**src/rtl/display_driver_7seg_if.sv**
```systemverilog
// display_driver_7seg_if
//   Groups the request/result signals of the 7-segment display driver.
//   master : drives VALUE, LOAD, MODE, BLANK_LZ; observes HEX, BUSY, DONE, OVF
//   slave  : the driver itself (inverse directions)
//   VALUE    [WIDTH]        unsigned binary value to display
//   LOAD                    single-cycle capture request
//   MODE                    0 = hexadecimal, 1 = decimal
//   BLANK_LZ                1 = blank leading zero digits
//   HEX      [7*NUM_DIGITS] active-low segments, digit k at [7k+6:7k]
//   BUSY / DONE / OVF       conversion status
interface display_driver_7seg_if #(
  parameter int NUM_DIGITS = 3,
  parameter int WIDTH      = 12
);
  logic [WIDTH-1:0]        VALUE;
  logic                    LOAD;
  logic                    MODE;
  logic                    BLANK_LZ;
  logic [7*NUM_DIGITS-1:0] HEX;
  logic                    BUSY;
  logic                    DONE;
  logic                    OVF;

  modport master (
    output VALUE, LOAD, MODE, BLANK_LZ,
    input  HEX, BUSY, DONE, OVF
  );

  modport slave (
    input  VALUE, LOAD, MODE, BLANK_LZ,
    output HEX, BUSY, DONE, OVF
  );
endinterface

```
**src/rtl/display_driver_7seg.sv**
```systemverilog
// display_driver_7seg
//   Converts a binary value to NUM_DIGITS active-low 7-segment digits, either
//   directly as hex nibbles (1-cycle latency) or through a bit-serial
//   double-dabble conversion to decimal (WIDTH+1 cycles latency).
//   CLK   : system clock, rising edge
//   RST_n : asynchronous active-low reset
//   bus   : display_driver_7seg_if.slave (VALUE/LOAD/MODE/BLANK_LZ in,
//           HEX/BUSY/DONE/OVF out, all outputs registered)
module display_driver_7seg #(
  parameter int NUM_DIGITS = 3,
  parameter int WIDTH      = 12
) (
  input logic                  CLK,
  input logic                  RST_n,
  display_driver_7seg_if.slave bus
);

  localparam int BCD_W = 4 * NUM_DIGITS;
  localparam int HEX_W = 7 * NUM_DIGITS;
  localparam int CNT_W = $clog2(WIDTH + 1);
  localparam logic [63:0] DEC_LIMIT = 64'(10 ** NUM_DIGITS);

  typedef enum logic [1:0] {IDLE, CONVERT, UPDATE} state_e;

  state_e             state_q, state_d;
  logic [WIDTH-1:0]   value_q, value_d;
  logic [WIDTH-1:0]   shift_q, shift_d;
  logic [BCD_W-1:0]   bcd_q, bcd_d;
  logic [CNT_W-1:0]   cnt_q, cnt_d;
  logic               mode_q, mode_d;
  logic               blank_q, blank_d;
  logic [HEX_W-1:0]   hex_q, hex_d;
  logic               ovf_q, ovf_d;
  logic               busy_q, busy_d;
  logic               done_q, done_d;

  logic [BCD_W-1:0]   bcd_adj;
  logic [BCD_W-1:0]   src;
  logic [HEX_W-1:0]   hex_render;
  logic               ovf_calc;
  logic               lz;

  function automatic logic [6:0] seg_encode(input logic [3:0] n);
    case (n)
      4'h0: seg_encode = 7'h40;
      4'h1: seg_encode = 7'h79;
      4'h2: seg_encode = 7'h24;
      4'h3: seg_encode = 7'h30;
      4'h4: seg_encode = 7'h19;
      4'h5: seg_encode = 7'h12;
      4'h6: seg_encode = 7'h02;
      4'h7: seg_encode = 7'h78;
      4'h8: seg_encode = 7'h00;
      4'h9: seg_encode = 7'h10;
      4'hA: seg_encode = 7'h08;
      4'hB: seg_encode = 7'h03;
      4'hC: seg_encode = 7'h46;
      4'hD: seg_encode = 7'h21;
      4'hE: seg_encode = 7'h06;
      default: seg_encode = 7'h0E;
    endcase
  endfunction

  // Double-dabble add-3 correction applied before each shift.
  always_comb begin
    bcd_adj = bcd_q;
    for (int k = 0; k < NUM_DIGITS; k++) begin
      if (bcd_q[4*k +: 4] >= 4'd5) bcd_adj[4*k +: 4] = bcd_q[4*k +: 4] + 4'd3;
    end
  end

  // Overflow and digit rendering from the latched request. The leading-zero
  // flag walks down from the top digit and clears at the first nonzero one.
  always_comb begin
    ovf_calc   = mode_q ? (64'(value_q) >= DEC_LIMIT)
                        : ((64'(value_q) >> BCD_W) != 64'd0);
    src        = mode_q ? bcd_q : BCD_W'(value_q);
    hex_render = '0;
    lz         = 1'b1;
    for (int k = NUM_DIGITS - 1; k >= 0; k--) begin
      if (src[4*k +: 4] != 4'd0) lz = 1'b0;
      if (ovf_calc)                   hex_render[7*k +: 7] = 7'h3F;
      else if (blank_q && lz && k != 0) hex_render[7*k +: 7] = 7'h7F;
      else                            hex_render[7*k +: 7] = seg_encode(src[4*k +: 4]);
    end
  end

  always_comb begin
    state_d = state_q;
    value_d = value_q;
    shift_d = shift_q;
    bcd_d   = bcd_q;
    cnt_d   = cnt_q;
    mode_d  = mode_q;
    blank_d = blank_q;
    hex_d   = hex_q;
    ovf_d   = ovf_q;
    done_d  = 1'b0;
    case (state_q)
      IDLE: begin
        if (bus.LOAD) begin
          value_d = bus.VALUE;
          shift_d = bus.VALUE;
          mode_d  = bus.MODE;
          blank_d = bus.BLANK_LZ;
          bcd_d   = '0;
          cnt_d   = '0;
          state_d = bus.MODE ? CONVERT : UPDATE;
        end
      end
      CONVERT: begin
        // Bits shifted out of the top of the BCD register are dropped;
        // such values are flagged by the overflow compare instead.
        bcd_d   = {bcd_adj[BCD_W-2:0], shift_q[WIDTH-1]};
        shift_d = {shift_q[WIDTH-2:0], 1'b0};
        cnt_d   = cnt_q + CNT_W'(1);
        if (cnt_q == CNT_W'(WIDTH - 1)) state_d = UPDATE;
      end
      UPDATE: begin
        hex_d   = hex_render;
        ovf_d   = ovf_calc;
        done_d  = 1'b1;
        state_d = IDLE;
      end
      default: state_d = IDLE;
    endcase
    busy_d = (state_d == CONVERT);
  end

  always_ff @(posedge CLK or negedge RST_n) begin
    if (!RST_n) begin
      state_q <= IDLE;
      value_q <= '0;
      shift_q <= '0;
      bcd_q   <= '0;
      cnt_q   <= '0;
      mode_q  <= 1'b0;
      blank_q <= 1'b0;
      hex_q   <= {NUM_DIGITS{7'h40}};
      ovf_q   <= 1'b0;
      busy_q  <= 1'b0;
      done_q  <= 1'b0;
    end else begin
      state_q <= state_d;
      value_q <= value_d;
      shift_q <= shift_d;
      bcd_q   <= bcd_d;
      cnt_q   <= cnt_d;
      mode_q  <= mode_d;
      blank_q <= blank_d;
      hex_q   <= hex_d;
      ovf_q   <= ovf_d;
      busy_q  <= busy_d;
      done_q  <= done_d;
    end
  end

  assign bus.HEX  = hex_q;
  assign bus.OVF  = ovf_q;
  assign bus.BUSY = busy_q;
  assign bus.DONE = done_q;

endmodule

```
**src/flat_wrapper.sv**
```systemverilog
// flat-port wrapper written by rule: the top's interface ports become plain ports
module display_driver_7seg_flat 
#(
  parameter int NUM_DIGITS = 3,
  parameter int WIDTH      = 12
)
  (CLK, RST_n, bus_VALUE, bus_LOAD, bus_MODE, bus_BLANK_LZ, bus_HEX, bus_BUSY, bus_DONE, bus_OVF);
  display_driver_7seg_if #(.NUM_DIGITS(NUM_DIGITS), .WIDTH(WIDTH)) bus_i ();
  input logic CLK;
  input logic RST_n;
  input wire logic [$bits(bus_i.VALUE)-1:0] bus_VALUE;
  input wire logic [$bits(bus_i.LOAD)-1:0] bus_LOAD;
  input wire logic [$bits(bus_i.MODE)-1:0] bus_MODE;
  input wire logic [$bits(bus_i.BLANK_LZ)-1:0] bus_BLANK_LZ;
  output wire logic [$bits(bus_i.HEX)-1:0] bus_HEX;
  output wire logic [$bits(bus_i.BUSY)-1:0] bus_BUSY;
  output wire logic [$bits(bus_i.DONE)-1:0] bus_DONE;
  output wire logic [$bits(bus_i.OVF)-1:0] bus_OVF;
  assign bus_i.VALUE = bus_VALUE;
  assign bus_i.LOAD = bus_LOAD;
  assign bus_i.MODE = bus_MODE;
  assign bus_i.BLANK_LZ = bus_BLANK_LZ;
  assign bus_HEX = bus_i.HEX;
  assign bus_BUSY = bus_i.BUSY;
  assign bus_DONE = bus_i.DONE;
  assign bus_OVF = bus_i.OVF;
  display_driver_7seg #(.NUM_DIGITS(NUM_DIGITS), .WIDTH(WIDTH)) u_core (.CLK(CLK), .RST_n(RST_n), .bus(bus_i));
endmodule
```
**config.mk**
```make
export PLATFORM = ihp-sg13g2
export DESIGN_NAME = display_driver_7seg_flat
export DESIGN_NICKNAME = d
export VERILOG_FILES = /design/src/rtl/display_driver_7seg_if.sv /design/src/rtl/display_driver_7seg.sv /design/src/flat_wrapper.sv
export SDC_FILE = /design/constraint.sdc
export NUM_CORES = 1
export LEC_CHECK = 0
export BUFFER_PORTS_ARGS = -buffer_cell sg13g2_buf_2
export CORE_MARGIN = 17
export CORE_UTILIZATION = 30
export DETAILED_ROUTE_END_ITERATION = 8
export GPL_TIMING_DRIVEN = 0
export PLACE_DENSITY = 0.43
export SLEW_MARGIN = 10
export SYNTH_ARGS = -nofsm -noshare
export SYNTH_HDL_FRONTEND = slang
export SYNTH_SLANG_ARGS = --single-unit
```
**constraint.sdc**
```tcl
create_clock -name CLK -period 1.89 [get_ports CLK]
set_clock_uncertainty 0.2 [all_clocks]
set_input_delay 0.0945 -clock CLK [delete_from_list [all_inputs] [get_ports CLK]]
set_output_delay 0.0945 -clock CLK [all_outputs]
set_load 0.01 [all_outputs]
```
**ihp-sg13g2_excerpts/config.mk**
```make
# Some lines of ihp-sg13g2/config.mk
# A value set with ?= is a default, which the design's own settings replace.
export DONT_USE_CELLS += \
sg13g2_lgcp_1 \
sg13g2_sighold \
sg13g2_slgcp_1 \
sg13g2_dfrbp_2
export IO_PLACER_V ?= Metal2
export IO_PLACER_H ?= Metal3
export CORE_MARGIN ?= 17.5
export PLACE_DENSITY ?= 0.65
export MIN_ROUTING_LAYER    ?= Metal2
export MAX_ROUTING_LAYER    ?= Metal5
```
**ihp-sg13g2_excerpts/tech.lef**
```lef
# Some lines of ihp-sg13g2/lef/sg13g2_tech.lef
LAYER Metal2
  TYPE ROUTING ;
  DIRECTION VERTICAL ;
  PITCH 0.48 ;
  WIDTH 0.20 ;
END Metal2
LAYER Metal3
  TYPE ROUTING ;
  DIRECTION HORIZONTAL ;
  PITCH 0.42 ;
  WIDTH 0.20 ;
END Metal3
LAYER Metal4
  TYPE ROUTING ;
  DIRECTION VERTICAL ;
  PITCH 0.48 ;
  WIDTH 0.20 ;
END Metal4
LAYER Metal5
  TYPE ROUTING ;
  DIRECTION HORIZONTAL ;
  PITCH 0.42 ;
  WIDTH 0.20 ;
END Metal5
# Some lines of ihp-sg13g2/lef/sg13g2_stdcell.lef
SITE CoreSite
  CLASS CORE ;
  SIZE 0.48 BY 3.78 ;
END CoreSite
```
**ihp-sg13g2_excerpts/setRC.tcl**
```tcl
# Some lines of ihp-sg13g2/setRC.tcl
# Resistance in kohm and capacitance in pF, per um of wire. Final timing uses extracted values instead.
set_layer_rc -layer Metal2 -resistance 2.53519E-03 -capacitance 1.69121E-04
set_layer_rc -layer Metal3 -resistance 1.54329E-03 -capacitance 1.82832E-04
set_layer_rc -layer Metal4 -resistance 6.31424E-04 -capacitance 1.66454E-04
set_layer_rc -layer Metal5 -resistance 6.84051E-04 -capacitance 8.57431E-05
set_wire_rc -signal -resistance 2.07259E-03 -capacitance 1.73072E-04
set_wire_rc -clock -resistance 2.48603E-03 -capacitance 1.44812E-04
```
**ihp-sg13g2_excerpts/cells.lib**
```liberty
/* Excerpt of the cell library that the flow read, with its values unchanged. Cells: for some kinds
   of gate, the type with the most total area after synthesis of run 1. Some cells of the worst
   setup path after synthesis of run 1 are included. Delay tables are given for some arcs of that
   path, cut to the rows and columns near its slews and loads. Of an arc's conditions, only those
   that set its delay on the path are kept. Everything else is left out. */
/* ihp-sg13g2/lib/sg13g2_stdcell_typ_1p20V_25C.lib */
library (sg13g2_stdcell_typ_1p20V_25C) {
  delay_model : table_lookup;
  capacitive_load_unit (1,pf);
  leakage_power_unit : "1pW";
  time_unit : "1ns";
  voltage_unit : "1V";
  nom_temperature : 25;
  nom_voltage : 1.2;
  operating_conditions (sg13g2_stdcell_typ_1p20V_25C) {
    process : 1;
    temperature : 25;
    voltage : 1.2;
  }
  lu_table_template (TIMING_DELAY_7x7ds1) {
    variable_1 : input_net_transition;
    variable_2 : total_output_net_capacitance;
  }
  cell (sg13g2_a221oi_1) {
    area : 14.5152;
    pin (Y) {
      direction : "output";
      function : "!((A1*A2)+(B1*B2)+C1)";
      timing () {
        related_pin : "B2";
        timing_sense : negative_unate;
        timing_type : combinational;
        when : "(A1 * !A2 * B1 * !C1)";
        cell_rise (TIMING_DELAY_7x7ds1) {
          index_1 ("0.0186, 0.0966");
          index_2 ("0.001, 0.0234");
          values ( \
            "0.107336, 0.3069", \
            "0.136267, 0.33759" \
          );
        }
      }
    }
    pin (A1) {
      direction : "input";
      capacitance : 0.00296655;
      rise_capacitance : 0.00294125;
      fall_capacitance : 0.00299185;
    }
    pin (A2) {
      direction : "input";
      capacitance : 0.00300247;
      rise_capacitance : 0.00305076;
      fall_capacitance : 0.00295419;
    }
    pin (B1) {
      direction : "input";
      capacitance : 0.00292453;
      rise_capacitance : 0.00291621;
      fall_capacitance : 0.00293285;
    }
    pin (B2) {
      direction : "input";
      capacitance : 0.00302059;
      rise_capacitance : 0.00308525;
      fall_capacitance : 0.00295594;
    }
    pin (C1) {
      direction : "input";
      capacitance : 0.0028559;
      rise_capacitance : 0.00293337;
      fall_capacitance : 0.00277843;
    }
  }
  cell (sg13g2_a22oi_1) {
    area : 10.8486;
    cell_leakage_power : 138.865;
    pin (Y) {
      direction : "output";
      function : "!((A1*A2)+(B1*B2))";
    }
    pin (A1) {
      direction : "input";
      capacitance : 0.00310361;
      rise_capacitance : 0.00308057;
      fall_capacitance : 0.00312665;
    }
    pin (A2) {
      direction : "input";
      capacitance : 0.00309569;
      rise_capacitance : 0.00314706;
      fall_capacitance : 0.00304433;
    }
    pin (B1) {
      direction : "input";
      capacitance : 0.00303787;
      rise_capacitance : 0.00317505;
      fall_capacitance : 0.0029007;
    }
    pin (B2) {
      direction : "input";
      capacitance : 0.00301539;
      rise_capacitance : 0.00307879;
      fall_capacitance : 0.002952;
    }
  }
  cell (sg13g2_buf_16) {
    area : 45.36;
    pin (X) {
      direction : "output";
      function : "A";
      timing () {
        related_pin : "A";
        timing_sense : positive_unate;
        timing_type : combinational;
        cell_rise (TIMING_DELAY_7x7ds1) {
          index_1 ("0.0186, 0.0966");
          index_2 ("0.001, 0.3744");
          values ( \
            "0.0559696, 0.129942", \
            "0.09361, 0.168776" \
          );
        }
      }
    }
    pin (A) {
      direction : "input";
      capacitance : 0.0170499;
      rise_capacitance : 0.0173358;
      fall_capacitance : 0.016764;
    }
  }
  cell (sg13g2_dfrbpq_1) {
    area : 48.9888;
    cell_leakage_power : 510.516;
    pin (Q) {
      direction : "output";
      function : "IQ";
      timing () {
        related_pin : "CLK";
        timing_sense : non_unate;
        timing_type : rising_edge;
        cell_rise (TIMING_DELAY_7x7ds1) {
          index_1 ("0.0186, 0.0966, 0.174");
          index_2 ("0.001, 0.0234, 0.039");
          values ( \
            "0.156312, 0.221556, 0.264872", \
            "0.193883, 0.259702, 0.303134", \
            "0.219552, 0.28525, 0.328671" \
          );
        }
      }
    }
    pin (CLK) {
      direction : "input";
      capacitance : 0.00276968;
      rise_capacitance : 0.00296935;
      fall_capacitance : 0.00253673;
    }
    pin (D) {
      direction : "input";
      capacitance : 0.00141962;
      rise_capacitance : 0.00140953;
      fall_capacitance : 0.00142972;
    }
    pin (RESET_B) {
      direction : "input";
      capacitance : 0.00508666;
      rise_capacitance : 0.00509659;
      fall_capacitance : 0.00507838;
    }
    ff (IQ,IQN) {
      clear : "RESET_B'";
      clocked_on : "CLK";
      next_state : "D";
    }
  }
  cell (sg13g2_mux2_1) {
    area : 18.144;
    cell_leakage_power : 246.339;
    pin (X) {
      direction : "output";
      function : "(!S*A0)+(S*A1)";
    }
    pin (A0) {
      direction : "input";
      capacitance : 0.00278055;
      rise_capacitance : 0.00282301;
      fall_capacitance : 0.00273808;
    }
    pin (A1) {
      direction : "input";
      capacitance : 0.00288461;
      rise_capacitance : 0.0029269;
      fall_capacitance : 0.00284232;
    }
    pin (S) {
      direction : "input";
      capacitance : 0.00505031;
      rise_capacitance : 0.00509659;
      fall_capacitance : 0.00500403;
    }
  }
  cell (sg13g2_mux2_2) {
    area : 19.9584;
    pin (X) {
      direction : "output";
      function : "(!S*A0)+(S*A1)";
      timing () {
        related_pin : "S";
        timing_sense : negative_unate;
        timing_type : combinational;
        when : "(A0 * !A1)";
        cell_fall (TIMING_DELAY_7x7ds1) {
          index_1 ("0.0186, 0.0966");
          index_2 ("0.001, 0.0468");
          values ( \
            "0.15996, 0.238554", \
            "0.193317, 0.272163" \
          );
        }
      }
    }
    pin (A0) {
      direction : "input";
      capacitance : 0.00277208;
      rise_capacitance : 0.00281155;
      fall_capacitance : 0.0027326;
    }
    pin (A1) {
      direction : "input";
      capacitance : 0.00287527;
      rise_capacitance : 0.00291488;
      fall_capacitance : 0.00283566;
    }
    pin (S) {
      direction : "input";
      capacitance : 0.00504218;
      rise_capacitance : 0.0050886;
      fall_capacitance : 0.00499575;
    }
  }
  cell (sg13g2_nand4_1) {
    area : 10.8864;
    pin (Y) {
      direction : "output";
      function : "!(A*B*C*D)";
      timing () {
        related_pin : "B";
        timing_sense : negative_unate;
        timing_type : combinational;
        cell_fall (TIMING_DELAY_7x7ds1) {
          index_1 ("0.0966, 0.174");
          index_2 ("0.001, 0.0234");
          values ( \
            "0.0971045, 0.281225", \
            "0.115536, 0.311595" \
          );
        }
      }
    }
    pin (A) {
      direction : "input";
      capacitance : 0.00287103;
      rise_capacitance : 0.00290247;
      fall_capacitance : 0.00283958;
    }
    pin (B) {
      direction : "input";
      capacitance : 0.00301034;
      rise_capacitance : 0.00310698;
      fall_capacitance : 0.00291369;
    }
    pin (C) {
      direction : "input";
      capacitance : 0.00302907;
      rise_capacitance : 0.00313842;
      fall_capacitance : 0.00291972;
    }
    pin (D) {
      direction : "input";
      capacitance : 0.00299934;
      rise_capacitance : 0.00312127;
      fall_capacitance : 0.00287742;
    }
  }
  cell (sg13g2_nor2b_1) {
    area : 9.072;
    pin (Y) {
      direction : "output";
      function : "!(A+!B_N)";
      timing () {
        related_pin : "B_N";
        timing_sense : positive_unate;
        timing_type : combinational;
        cell_fall (TIMING_DELAY_7x7ds1) {
          index_1 ("0.0186, 0.0966");
          index_2 ("0.001, 0.0234");
          values ( \
            "0.0589287, 0.112919", \
            "0.0923238, 0.147495" \
          );
        }
      }
    }
    pin (A) {
      direction : "input";
      capacitance : 0.00292348;
      rise_capacitance : 0.00299738;
      fall_capacitance : 0.00284958;
    }
    pin (B_N) {
      direction : "input";
      capacitance : 0.00226593;
      rise_capacitance : 0.00229613;
      fall_capacitance : 0.00223574;
    }
  }
}
```
After elaboration in Yosys (flattened, before gate mapping)
Memory sizes are Yosys's and may differ from the RTL's.
Index checks and enable logic that the tools add are counted.

operators by class
  reductions and logical operators = 8
  multiplexer cells = 23
  equal/unequal tests = 5
  $add $sub $neg = 4
  $lt $le $gt $ge = 4

operator list
  kind                                                                                    count
  12-bit one-hot mux with 2 select lines                                                  2
  12-bit 2-to-1 mux                                                                       3
  7-bit 2-to-1 mux                                                                        5
  12-bit by 10-bit greater-or-equal comparator with 1-bit output (second input constant)  1
  4-bit by 3-bit greater-or-equal comparator with 1-bit output (second input constant)    3
  4-bit 2-to-1 mux                                                                        3
  4-bit by 2-bit adder with 4-bit output (second input constant)                          2
  4-bit one-hot mux with 2 select lines                                                   1
  4-bit nonzero test                                                                      2
  2-bit 2-to-1 mux                                                                        3
  4-bit by 1-bit adder with 4-bit output (second input constant)                          1
  2-bit by 1-bit == test with 1-bit output (second input constant)                        2
  4-bit == test (second input constant)                                                   1
  1-bit 2-to-1 mux                                                                        4
  2-bit one-hot mux with 2 select lines                                                   1
  2-bit AND reduction                                                                     2
  3-bit by 2-bit adder with 3-bit output (second input constant)                          1
  3-bit 2-to-1 mux                                                                        1
  2-bit == test (second input constant)                                                   1
  1-bit logical AND                                                                       2
  2-bit logical NOT                                                                       1
  2-bit != test (second input constant)                                                   1
  2-bit nonzero test                                                                      1

storage, ports and cells
  register bits = 68
  logic and storage cells = 58
  memories kept = 3
  bits of input ports = 17
  bits in read-only memories = 336
  output and inout bits = 24

memories
  name              depth  width  rd ports  clocked after Yosys merged registers in  write ports  RTL line                   source
  (name not given)  16     7      1         0                                        0            display_driver_7seg.sv:44  case (n)
  (name not given)  16     7      1         0                                        0            display_driver_7seg.sv:44
  (name not given)  16     7      1         0                                        0            display_driver_7seg.sv:44

Longest topological paths before layout
Gate-level depths: netlist of run 1.

  depth in word-level cells = 7
  gate-level depth with buffers = 8
  depth with buffers taken out = 5

Worst setup path after synthesis of run 1
OpenSTA, ideal clock, no wires.

  path type = register -> register
  start point = register u_core.mode_q
  end point = register u_core.hex_q[14], in the netlist u_core.bus.HEX[14]
  clock period less this slack = 1.296 ns
  setup time = 0.118 ns
  required time = 1.572 ns
  arrival = 0.978 ns
  setup slack = 0.594 ns
  path buffers = 2
  stages on the path, launching flop included = 8
  cell sequence = dfrbpq_1 buf_16 buf_16 mux2_2 nor2b_1 a221oi_1 nand4_1 nor2b_1

on the way
  longest elaborated chain between the ends = 6
  elaborated cells on any way between the ends = 8
  classes of those cells = mux (5); reduce/logical (2); memory (1)

ends and longest elaborated chain
  element                                                    RTL line                    source
  start: declaration                                         display_driver_7seg.sv:30   logic mode_q, mode_d;
  start signal: assignment                                   display_driver_7seg.sv:149  mode_q <= mode_d;
  branches (longest 5 deep; another with memory 16 x 7 bit)  n/a
  7-bit 2-to-1 mux *                                         display_driver_7seg.sv:82   if (ovf_calc) hex_render[7*k +: 7] = 7'h3F;
  end signal: assignment                                     display_driver_7seg.sv:139  hex_q <= {NUM_DIGITS{7'h40}};
  end: declaration                                           display_driver_7seg.sv:32   logic [HEX_W-1:0] hex_q, hex_d;

Every way passes the cells marked *.
A chain may end at the register's enable or synchronous reset.

Worst setup path after layout of run 1
Ends and elaborated chain as after synthesis.

Use of the excerpt's cells after synthesis of run 1
instances and area
  library cell                   count  total area (sq um)
  dfrbpq_1                       67     3,282.2
  mux2_1                         29     526.2
  a22oi_1                        45     488.2
  a221oi_1                       9      130.6
  buf_16                         2      90.7
  nor2b_1                        9      81.6
  mux2_2                         2      39.9
  nand4_1                        3      32.7
  types not in the excerpt (27)  242    2,190.0
  all cells                      408    6,862.2

Slew, load and delay along the worst setup path after synthesis of run 1
OpenSTA, ideal clock, no wires.

start of the path
  path type = register -> register
  clock arrival at the launching flip-flop = 0.0000 ns

arc by arc
  library cell  pins      transitions   input transition (ns)  load (pF)  arc delay (ns)
  dfrbpq_1      CLK to Q  rise to rise  0.0000                 0.0173     0.1948
  buf_16        A to X    rise to rise  0.0798                 0.0416     0.0937
  buf_16        A to X    rise to rise  0.0270                 0.0463     0.0690
  mux2_2        S to X    rise to fall  0.0258                 0.0146     0.1863
  nor2b_1       B_N to Y  fall to fall  0.0544                 0.0030     0.0790
  a221oi_1      B2 to Y   fall to rise  0.0246                 0.0057     0.1514
  nand4_1       B to Y    rise to fall  0.1403                 0.0022     0.1180
  nor2b_1       B_N to Y  fall to fall  0.0777                 0.0014     0.0853

end of the path
  arrival = 0.9776 ns
  required time = 1.5720 ns
  setup slack = 0.5944 ns

==> qor.txt, run 1 <==
Vias per cell: 6.30
Tapcells: 0
Clk pwr share: 23.1%
Power Total: 7890 uW
Sequential fraction of the synthesis area: 47.8%
H-tree levels: 4
Die height: 185 um
Number of max-cap violations: 0
Initial core utilization: 30.9%
Largest net degree at the start of global routing: 17
Placer congestion estimate: 0.464
DRT Pass-1 Iters: 4
Syn Inst Count: 408
Reg clk slew, reported paths: 0.03 ns
Fraction of layout cells with a size suffix above 1: 16.7%
Vias in the first global route: 3568
Fin Hold WS: 0.0815 ns
WS Path Type: reg2reg
DIE AREA: 0.0343 mm2
Combinational Power Share: 37.1%
Syn Area/Cell: 16.8 um2
Initial DRC count: 191
P_sw: 2370 uW
Max-fanout violation count: 1
P&R area growth vs syn: 25.7%
CP max FO: 8
Setup Slack @ Placement: 0.0514 ns
Hold Fails Final Rpt: 0
Status: finished with violations
Routed wire length: 15.2 mm
Cell internal pwr: 5520 uW
DRC errors left: 0
Crit path DAT: 1.76 ns
Metal2 WL: 7.85 mm
Worst-Margin Slew: 0.306 ns
Initial antenna violation count: 0
Fill cells: 1396
Max Clock Freq: 561 MHz
Ys flop type: dfrbpq_1
Worst-Skew Late Latency: 0.30 ns
Post-CTS Setup Repair Bufs: 0
Clock sink count: 67
Cell Chain, Critical Path: buf_16 -> buf_16 -> buf_2 -> mux2_1 -> buf_4 -> buf_1 -> nor2b_1 -> a221oi_1 -> nand4_1 -> nor2b_1
PD cells: 914 mW/mm2
Site row count: 39
Unrepaired setup endpoints after global routing: no
Total gr overflow: 0
Clock root buffer: buf_8
Failing checks: fanout limit
Hold/Removal Path Class: reg2reg
Final setup viols: 0
DP Cell Count: 485
Mapped Area: 0.00686 mm2
Syn Nets: 425
All-Layer GR Usage: 6.31%
Slowest cell on the critical path: a221oi_1
CP Capture Type: register
Routed Antenna Nets: 0
Post-synthesis cell type count: 35
Flop pwr share: 39.7%
Detailed placer's ending HPWL: 11.7 mm
Diode count: 0
Vias: 3364
Yosys reg bits: 67
Fin crit share: 94.3%
Layout Nets: 540
Die W: 185 um
CTS tree: done
Non-Filler Instances: 534
Core area: 0.0222 mm2
Metal4 WL: 400 um
Net Sw Frac: 30.0%
YS warnings: 1
First-pass GRT wire length: 23.9 mm
Final Max Slew Viols: 0
Leak: 0.908 uW
I/O pin total: 41
CP delay by family, top: buffers and inverters
I/O Buffers: 40
Crit path buf inv count: 5
Critical Path RT: 1.87 ns
Clock Path Buffers: 2
Sum of negative setup slack: 0 ns
VDD IR max: 8.78 mV
Average routed wire per standard cell: 28.5 um
Inserted Clock Buffers: 17
Worst setup margin: 0.108 ns
Crit path time final: 1.78 ns
Slew margin rel.: 87.8%
CP Launch Type: register
Max incr delay on CP: 0.21 ns
Metal3 wire length: 6.96 mm
## synthesized netlist by cell type (all sizes together) (6+ instances only)
| master | number | share of area, % |
|---|---|---|
| o21ai | 48 | 6.3 |
| nand2 | 24 | 2.5 |
| xnor2 | 6 | 1.3 |
| a21oi | 15 | 2.1 |
| buf | 28 | 5.1 |
| inv | 33 | 2.6 |
| nand2b | 18 | 2.5 |
| a221oi | 9 | 1.9 |
| nand3 | 6 | 0.79 |
| nor2 | 22 | 2.4 |
| and2 | 7 | 0.93 |
| mux2 | 31 | 8.2 |
| nor3 | 9 | 1.5 |
| or2 | 6 | 0.79 |
| nor2b | 11 | 1.6 |
| a22oi | 45 | 7.1 |
| dfrbpq | 67 | 48 |
## cell families after synthesis
kind of cell	after synthesis	share of synthesized area (%)
AO/OA/AOI/OAI	121	18.2
AND/OR/NAND/NOR	120	16.3
flip-flops	67	47.8
buffers and inverters	61	7.75
multiplexers	31	8.25
XOR/XNOR	8	1.69
## per-layer routing
metal / share of wire (%) / track usage, % / vias to the layer above
Metal4: 2.6 / 0.0261 / 0
Metal1: - / - / 1748
Metal3: 46 / 10.4 / 66
Metal5: 0 / 0 / -
Metal2: 52 / 15.4 / 1550
## final timing paths
path | start | end | slack [ns] | cells after the start
min in group asynchronous | RST_n | u_core.bus.HEX[9] | 0.11 | 3
worst min register to register | u_core.bus.HEX[2] | u_core.bus.HEX[2] | 0.08 | 2
worst max register to register | u_core.mode_q | u_core.bus.HEX[14] | 0.11 | 10
worst max-delay path | u_core.mode_q | u_core.bus.HEX[14] | 0.11 | 10
max in group asynchronous | RST_n | u_core.bcd_q[1] | 1.05 | 4
worst min-delay path | u_core.bus.HEX[2] | u_core.bus.HEX[2] | 0.08 | 2
## metrics by stage
| stage | utilization (%) | cell area [um2] |
|---|---|---|
| floorplan | - | 6860 |
| global placement | 32.5 | 7230 |
| detailed placement | 33.7 | 7500 |
| CTS | 38.8 | 8630 |
| global route | 38.8 | 8630 |
| finish | 38.8 | 8630 |
## cells in the final DEF (no fill, tap or decap), types with 7 or more instances in the layout
cell type	n
nand2_1	24
nand2b_1	16
buf_1	46
and2_1	7
o21ai_1	48
a221oi_1	9
a22oi_1	45
a21oi_1	14
inv_1	46
nor2b_1	9
dlygate4sd3_1	19
buf_16	18
buf_4	8
mux2_1	29
buf_2	49
dfrbpq_1	67
nor2_1	20
## layout make-up
cell class	instances	area, um2	area share [%]
sequential	67	3280	38.0
multi-input combinational	280	3050	35.4
timing repair buffer	96	943	10.9
clock buffer	17	749	8.69
buffer	28	352	4.08
inverter	33	180	2.08
clock inverter	13	70.8	0.820
## worst register-to-register path, stage delays in order (launching register included)
cell and delay, ns:
dfrbpq_1 0.20, buf_16 0.09, buf_16 0.07, buf_2 0.13, mux2_1 0.16, buf_4 0.09, buf_1 0.15, nor2b_1 0.06
a221oi_1 0.21, nand4_1 0.19, nor2b_1 0.11
## flip-flops by register name, summed over array words and instances, names as in the netlist
name,flops
u_core.state_q,1
u_core.bcd_q,12
u_core.value_q,12
u_core.bus.OVF,1
u_core.bus.HEX,21
u_core.shift_q,12
u_core.bus.DONE,1
u_core.blank_q,1
u_core.bus.BUSY,1
u_core.cnt_q,4
u_core.mode_q,1
## repair_timing
action                     4_1_cts  5_1_grt
setup endpoints to repair        0        2
hold endpoints to repair        28        0
gates resized for setup          0        1
hold buffers                    19        0
## power groups by stage
stage          logic [uW]  registers [uW]  clock network, uW
2_1_floorplan        2060            3080                  0
3_3_place_gp         2730            3160                  0
3_5_place_dp         2870            3160                  0
4_1_cts              2940            3150               1860
5_1_grt              3250            3210               1920
6_report             2930            3130               1820
(Power assumes the default switching activity.)
==> run 2: changes to the inputs <==
CORE_UTILIZATION = 45   (was 30)
PLACE_DENSITY = 0.61   (was 0.43)
==> qor.txt, run 2 (synthesis results as in run 1) <==
DRC errors left: 0 (unchanged)
Metal4 WL: 575 um (+44%)
CTS tree: done
Setup Slack @ Placement: 0.0745 ns (+0.0230 ns)
Clock Path Buffers: 2 (unchanged)
Status: finished with violations
Average routed wire per standard cell: 26.7 um (-6.3%)
Metal2 WL: 7.35 mm (-6.4%)
H-tree levels: 4 (unchanged)
Highest layer used for signal routing: Metal5
Number of max-cap violations: 0 (unchanged)
CP Launch Type: register
Fin Hold WS: 0.00939 ns (-0.0721 ns)
Cell depth of the worst setup path: 10 (unchanged)
Worst setup margin: 0.146 ns (+0.0381 ns)
Worst reg2reg path depth: 10 (unchanged)
I/O pin total: 41 (unchanged)
Final setup viols: 0 (unchanged)
Cell internal pwr: 4860 uW (-12%)
DRT Pass-1 Iters: 4 (unchanged)
Placer congestion estimate: 0.502 (+8.3%)
Max Clock Freq: 574 MHz (+2.2%)
Vias: 3413 (+1.5%)
P&R area growth vs syn: 19.7%
Fin crit share: 92.3% (-2.0 points)
Combinational Power Share: 40.8% (+3.7 points)
Worst r2r dst: u_core.bus.HEX[5]
CP delay by family, top: buffers and inverters
Metal3 wire length: 6.21 mm (-11%)
VDD IR max: 13.6 mV (+55%)
R2r setup slk: 0.15 ns (+0.04 ns)
P_sw: 2250 uW (-4.9%)
Diode count: 0 (unchanged)
Max FFs per register: 21 (unchanged)
Unrepaired setup endpoints after global routing: no
Vias in the first global route: 3538 (-0.84%)
Die W: 158 um (-15%)
Leak: 0.470 uW (-48%)
Layout Nets: 536 (-0.74%)
I/O Buffers: 40 (unchanged)
Highest-count cells in the layout ignoring fill and taps: dfrbpq_1, buf_2, o21ai_1
Hold Fails Final Rpt: 0 (unchanged)
Routed wire length: 14.1 mm (-7.0%)
Max-fanout violation count: 1 (unchanged)
Slew margin rel.: 88.9% (+1.1 points)
Detailed placer's ending HPWL: 10.7 mm (-9.0%)
Slowest cell on the critical path: dfrbpq_1
Worst setup path endpoint: u_core.bus.HEX[5]
Tapcells: 0 (unchanged)
Max incr delay on CP: 0.20 ns (about the same)
Cell Chain, Critical Path: buf_16 -> buf_16 -> buf_2 -> mux2_1 -> buf_4 -> buf_1 -> nor2b_2 -> o21ai_1 -> a221oi_1 -> a21oi_1
CP Capture Type: register
Clk pwr share: 15.3% (-7.8 points)
Inserted Clock Buffers: 17 (unchanged)
Site row count: 32 (-18%)
First-pass GRT wire length: 22.7 mm (-5.1%)
Die height: 158 um (-15%)
Fraction of layout cells with a size suffix above 1: 16.8% (+0.13 points)
Vias per cell: 6.44 (+2.2%)
Worst-Skew Late Latency: 0.34 ns (+0.04 ns)
Core area: 0.0149 mm2 (-33%)
PD cells: 866 mW/mm2 (-5.3%)
Sum of negative setup slack: 0 ns (unchanged)
Power Total: 7110 uW (-9.8%)
Crit path time final: 1.74 ns (-0.0381 ns)
Initial core utilization: 46.2% (+15 points)
Routed Antenna Nets: 0 (unchanged)
Clock sink count: 67 (unchanged)
Critical Path RT: 1.90 ns (+0.03 ns)
Worst path most repeated cell: buf_16
Net Sw Frac: 31.7% (+1.7 points)
Worst-Margin Slew: 0.279 ns (-0.0272 ns)
Initial antenna violation count: 0 (unchanged)
Crit path DAT: 1.75 ns (about the same)
Crit path buf inv count: 5 (unchanged)
Final Max Slew Viols: 0 (unchanged)
Hold/Removal Path Class: in2async
Initial DRC count: 236 (+24%)
All-Layer GR Usage: 8.11% (+1.8 points)
DIE AREA: 0.0248 mm2 (-28%)
CP max FO: 8 (unchanged)
WS Path Type: reg2reg
CP Launch Point: u_core.mode_q
Clock root buffer: buf_4
Reg clk slew, reported paths: 0.03 ns (about the same)
Post-CTS Setup Repair Bufs: 0 (unchanged)
Worst reg2reg path startpoint: u_core.mode_q
Total gr overflow: 0 (unchanged)
Failing checks: fanout limit
Flop pwr share: 43.9% (+4.2 points)
Largest net degree at the start of global routing: 17 (unchanged)
Most common cell after layout, fill and taps aside: dfrbpq_1
[run 2: metrics by stage]
stage / utilization [%] / std cells / cell area [um2]
2_1_floorplan: - / 408 / 6860
3_3_place_gp: 48.6 / 448 / 7230
3_5_place_dp: 50.4 / 484 / 7490
4_1_cts: 55.2 / 530 / 8210
5_1_grt: 55.3 / 530 / 8210
6_report: 55.3 / 530 / 8210
[run 2: metal layers]
metal | vias to the layer above | GRT usage [%]
Metal1 | 1738 | -
Metal3 | 93 | 12.4
Metal4 | 2 | 0.646
Metal2 | 1580 | 20.3
Metal5 | - | 0
[run 2: cell type report]
cell class	count	area (um2)
Timing Repair Buffer	92	887
Buffer	28	352
Multi-Input combinational cell	280	3050
Fill cell	808	6650
Inverter	33	180
Sequential cell	67	3280
Clock inverter	13	70.8
Clock buffer	17	392
[run 2: how the worst min path moves through the flow]
stage	cells after the start	slack [ns]	start	to
after floorplan	1	-0.02	bus_MODE	u_core.state_q[1]
after global placement	2	0.04	bus_MODE	u_core.state_q[1]
after detailed placement	2	0.05	bus_MODE	u_core.state_q[1]
after CTS	3	0.02	RST_n	u_core.value_q[6]
after global routing	3	0.03	RST_n	u_core.value_q[6]
final	3	0.009	RST_n	u_core.value_q[6]
[run 2: worst register-to-register path: stages, from the launching register on]
cell      delay, ns
dfrbpq_1       0.20
buf_16         0.09
buf_16         0.07
buf_2          0.13
mux2_1         0.19
buf_4          0.11
buf_1          0.15
nor2b_2        0.17
o21ai_1        0.08
a221oi_1       0.15
a21oi_1        0.06
[run 2: power groups by stage]
stage / logic [uW] / clock network, uW / registers [uW]
6_report: 2900 / 1090 / 3120
5_1_grt: 3200 / 1170 / 3200
4_1_cts: 2880 / 1100 / 3130
3_5_place_dp: 2830 / 0 / 3150
3_3_place_gp: 2660 / 0 / 3140
2_1_floorplan: 2060 / 0 / 3080
[run 2: repair_timing]
action | in CTS | in global routing
hold endpoints to repair | 30 | 0
resized for setup | 0 | 1
endpoints found under the setup margin | 0 | 2
hold buffers | 16 | 0
==> run 3: changes to the inputs <==
ABC_AREA = 1   (was unset)
==> qor.txt, run 3 <==
Status: finished with violations
Failing checks: fanout limit
Critical Path RT: 1.90 ns (about the same)
Detailed placer's ending HPWL: 10.2 mm (-4.7%)
Worst setup margin: 0.170 ns (+0.0240 ns)
Vias: 3484 (+2.1%)
Leak: 0.430 uW (-8.6%)
Average routed wire per standard cell: 23.0 um (-14%)
Flop pwr share: 47.5% (+3.6 points)
Worst reg2reg path startpoint: u_core.bus.BUSY
Worst-Skew Late Latency: 0.33 ns (about the same)
XOR/XNOR Fraction of Synth Area: 0% (-1.7 points)
Fill cells: 783 (-3.1%)
Core area: 0.0140 mm2 (-5.8%)
Die W: 154 um (-2.2%)
R2r setup slk: 0.17 ns (+0.02 ns)
CP max FO: 8 (unchanged)
Layout Nets: 586 (+9.3%)
Largest family of logic cells by synthesized area: simple AND/OR/NAND/NOR gates
P_sw: 2040 uW (-9.4%)
Clock root buffer: buf_4
Syn Inst Count: 465 (+14%)
Placer congestion estimate: 0.491 (-2.2%)
Slew margin rel.: 87.1% (-1.7 points)
Post-CTS Setup Repair Bufs: 0 (unchanged)
Non-Filler Instances: 580 (+9.4%)
P&R area growth vs syn: 20.3%
YS warnings: 1 (unchanged)
Initial DRC count: 225 (-4.7%)
CTS tree: done
Dominant cells by area after synthesis: dfrbpq_1, nand2_1, o21ai_1
CP Launch Type: register
CP Capture Type: register
Max Clock Freq: 582 MHz (+1.4%)
Initial antenna violation count: 0 (unchanged)
Dominant cell type by area after synthesis: dfrbpq_1
Commonest cells in the netlist: nand2_1, dfrbpq_1, nor2_1, o21ai_1, inv_1
Final Max Slew Viols: 0 (unchanged)
VDD IR max: 7.71 mV (-43%)
DP Cell Count: 532 (+9.9%)
Routed wire length: 13.3 mm (-5.8%)
Crit path DAT: 1.73 ns (-0.02 ns)
Yosys reg bits: 67 (unchanged)
Fin crit share: 91.0% (-1.3 points)
H-tree levels: 4 (unchanged)
Clock Path Buffers: 2 (unchanged)
Sum of negative setup slack: 0 ns (unchanged)
Final setup viols: 0 (unchanged)
Cell Chain, Critical Path: inv_1 -> nor2_2 -> inv_2 -> buf_2 -> nand2_2 -> inv_1 -> buf_2 -> buf_1 -> a21o_1
First-pass GRT wire length: 21.7 mm (-4.3%)
Unrepaired setup endpoints after global routing: no
Mapped Area: 0.00649 mm2 (-5.4%)
All-Layer GR Usage: 7.99% (-0.12 points)
Worst-Margin Slew: 0.323 ns (+0.0437 ns)
Routed Antenna Nets: 0 (unchanged)
Net Sw Frac: 32.3% (+0.61 points)
Tapcells: 0 (unchanged)
I/O pin total: 41 (unchanged)
Crit path time final: 1.72 ns (-0.0240 ns)
Vias in the first global route: 3569 (+0.88%)
Clock sink count: 67 (unchanged)
Reg clk slew, reported paths: 0.03 ns (about the same)
Diode count: 0 (unchanged)
Setup Slack @ Placement: 0.0799 ns (+0.00544 ns)
Mux cell area share after synthesis: 0.280% (-8.0 points)
Worst r2r dst: u_core.bcd_q[5]
Max-fanout violation count: 1 (unchanged)
Max incr delay on CP: 0.20 ns (about the same)
Post-synthesis cell type count: 24 (-31%)
DRC errors left: 0 (unchanged)
DRT Pass-1 Iters: 4 (unchanged)
Hold Fails Final Rpt: 0 (unchanged)
Count leader, synth: nand2_1
Worst setup path endpoint: u_core.bcd_q[5]
Largest net degree at the start of global routing: 17 (unchanged)
Site row count: 31 (-3.1%)
Inserted Clock Buffers: 17 (unchanged)
Clk pwr share: 17.2% (+1.9 points)
Total gr overflow: 0 (unchanged)
Top-area cell type share of the netlist area: 50.6% (+2.7 points)
Hold/Removal Path Class: in2async
Vias per cell: 6.01 (-6.7%)
I/O Buffers: 40 (unchanged)
Simple-gate portion of the synthesized area: 27.0% (+11 points)
Fraction of layout cells with a size suffix above 1: 12.1% (-4.7 points)
Syn Nets: 482 (+13%)
Combinational Power Share: 35.3% (-5.5 points)
WS Path Type: reg2reg
Initial core utilization: 46.4% (+0.17 points)
CP Launch Point: u_core.bus.BUSY
DIE AREA: 0.0237 mm2 (-4.3%)
Number of max-cap violations: 0 (unchanged)
Ys flop type: dfrbpq_1
Syn Area/Cell: 14.0 um2 (-17%)
Die height: 154 um (-2.2%)
Worst reg2reg path depth: 9 (-1)
Highest-count cells in the layout ignoring fill and taps: nand2_1, dfrbpq_1, inv_1
Sequential fraction of the synthesis area: 50.6% (+2.7 points)
Most common cell after layout, fill and taps aside: nand2_1
Max FFs per register: 21 (unchanged)
Cell internal pwr: 4280 uW (-12%)
PD cells: 810 mW/mm2 (-6.5%)
Compound-gate portion of the synthesized area: 15.5% (-2.6 points)
Slowest cell on the critical path: dfrbpq_1
run 3: cell types whose count changed after synthesis, sizes merged, moves of 8 or more:
cell,before,now
a21oi,15,31
a221oi,9,0
a22oi,45,12
buf,28,13
inv,33,55
mux2,31,1
nand2,24,107
nand2b,18,5
nand3,6,18
nor2,22,65
o21ai,48,56
run 3: area by class of cell:
cell class | instances | area, um2 | share of cell area (%)
Clock buffer | 17 | 392 | 5.02
Multi-Input combinational cell | 330 | 2780 | 35.6
Buffer | 13 | 127 | 1.63
Sequential cell | 67 | 3280 | 42.0
Clock inverter | 13 | 70.8 | 0.906
Timing Repair Buffer | 85 | 855 | 10.9
Inverter | 55 | 303 | 3.88
run 3: what timing repair did:
action | CTS | global route
gates resized for setup | 0 | 1
hold buffers | 18 | 0
endpoints found under the setup margin | 0 | 8
hold endpoints to repair | 31 | 0
run 3: power groups by stage:
stage               Clock [uW]  Combinational, uW  Sequential, uW
finish                    1090               2230            3010
global route              1170               2540            3050
detailed placement           0               2180            3030
floorplan                    0               1450            3010
global placement             0               2060            3010
CTS                       1110               2230            3010
run 3: kinds of logic after synthesis:
group / after synthesis
buffers and inverters: 68
AO/OA/AOI/OAI: 106
multiplexers: 1
AND/OR/NAND/NOR: 223
flip-flops: 67
run 3: critical path, delay by kind of cell, from the launching register on:
kind	cells	cell delay, ns
AO/OA/AOI/OAI	1	0.16
buffers and inverters	6	0.79
AND/OR/NAND/NOR	2	0.25
flip-flops	1	0.20
run 3: worst min path at each step:
stage	startpoint	end	slack, ns	cells past startpoint
3_3_place_gp	bus_MODE	u_core.state_q[1]	0.05	2
4_1_cts	RST_n	u_core.shift_q[5]	0.05	3
2_1_floorplan	bus_MODE	u_core.state_q[1]	-0.02	1
5_1_grt	RST_n	u_core.shift_q[5]	0.07	3
6_report	RST_n	u_core.shift_q[5]	0.05	3
3_5_place_dp	bus_MODE	u_core.state_q[1]	0.05	2
run 3: metrics by stage:
step	area (um2)	hold slack, ns	util [%]	total power (uW)
5_1_grt	7810	0.0724	55.8	6760
2_1_floorplan	6490	-0.0242	-	4460
6_report	7810	0.0465	55.8	6320
3_3_place_gp	6850	0.0535	48.9	5070
3_5_place_dp	7050	0.0542	50.3	5200
4_1_cts	7810	0.0477	55.7	6340
run 3: per-layer routing:
metal | vias to the layer above | routed length [um] | part of all wire (%) | track usage [%]
Metal5 | - | 0 | 0 | 0
Metal1 | 1785 | - | - | -
Metal3 | 86 | 6000 | 45 | 12.6
Metal2 | 1613 | 6870 | 52 | 20.2
Metal4 | 0 | 466 | 3.5 | 0
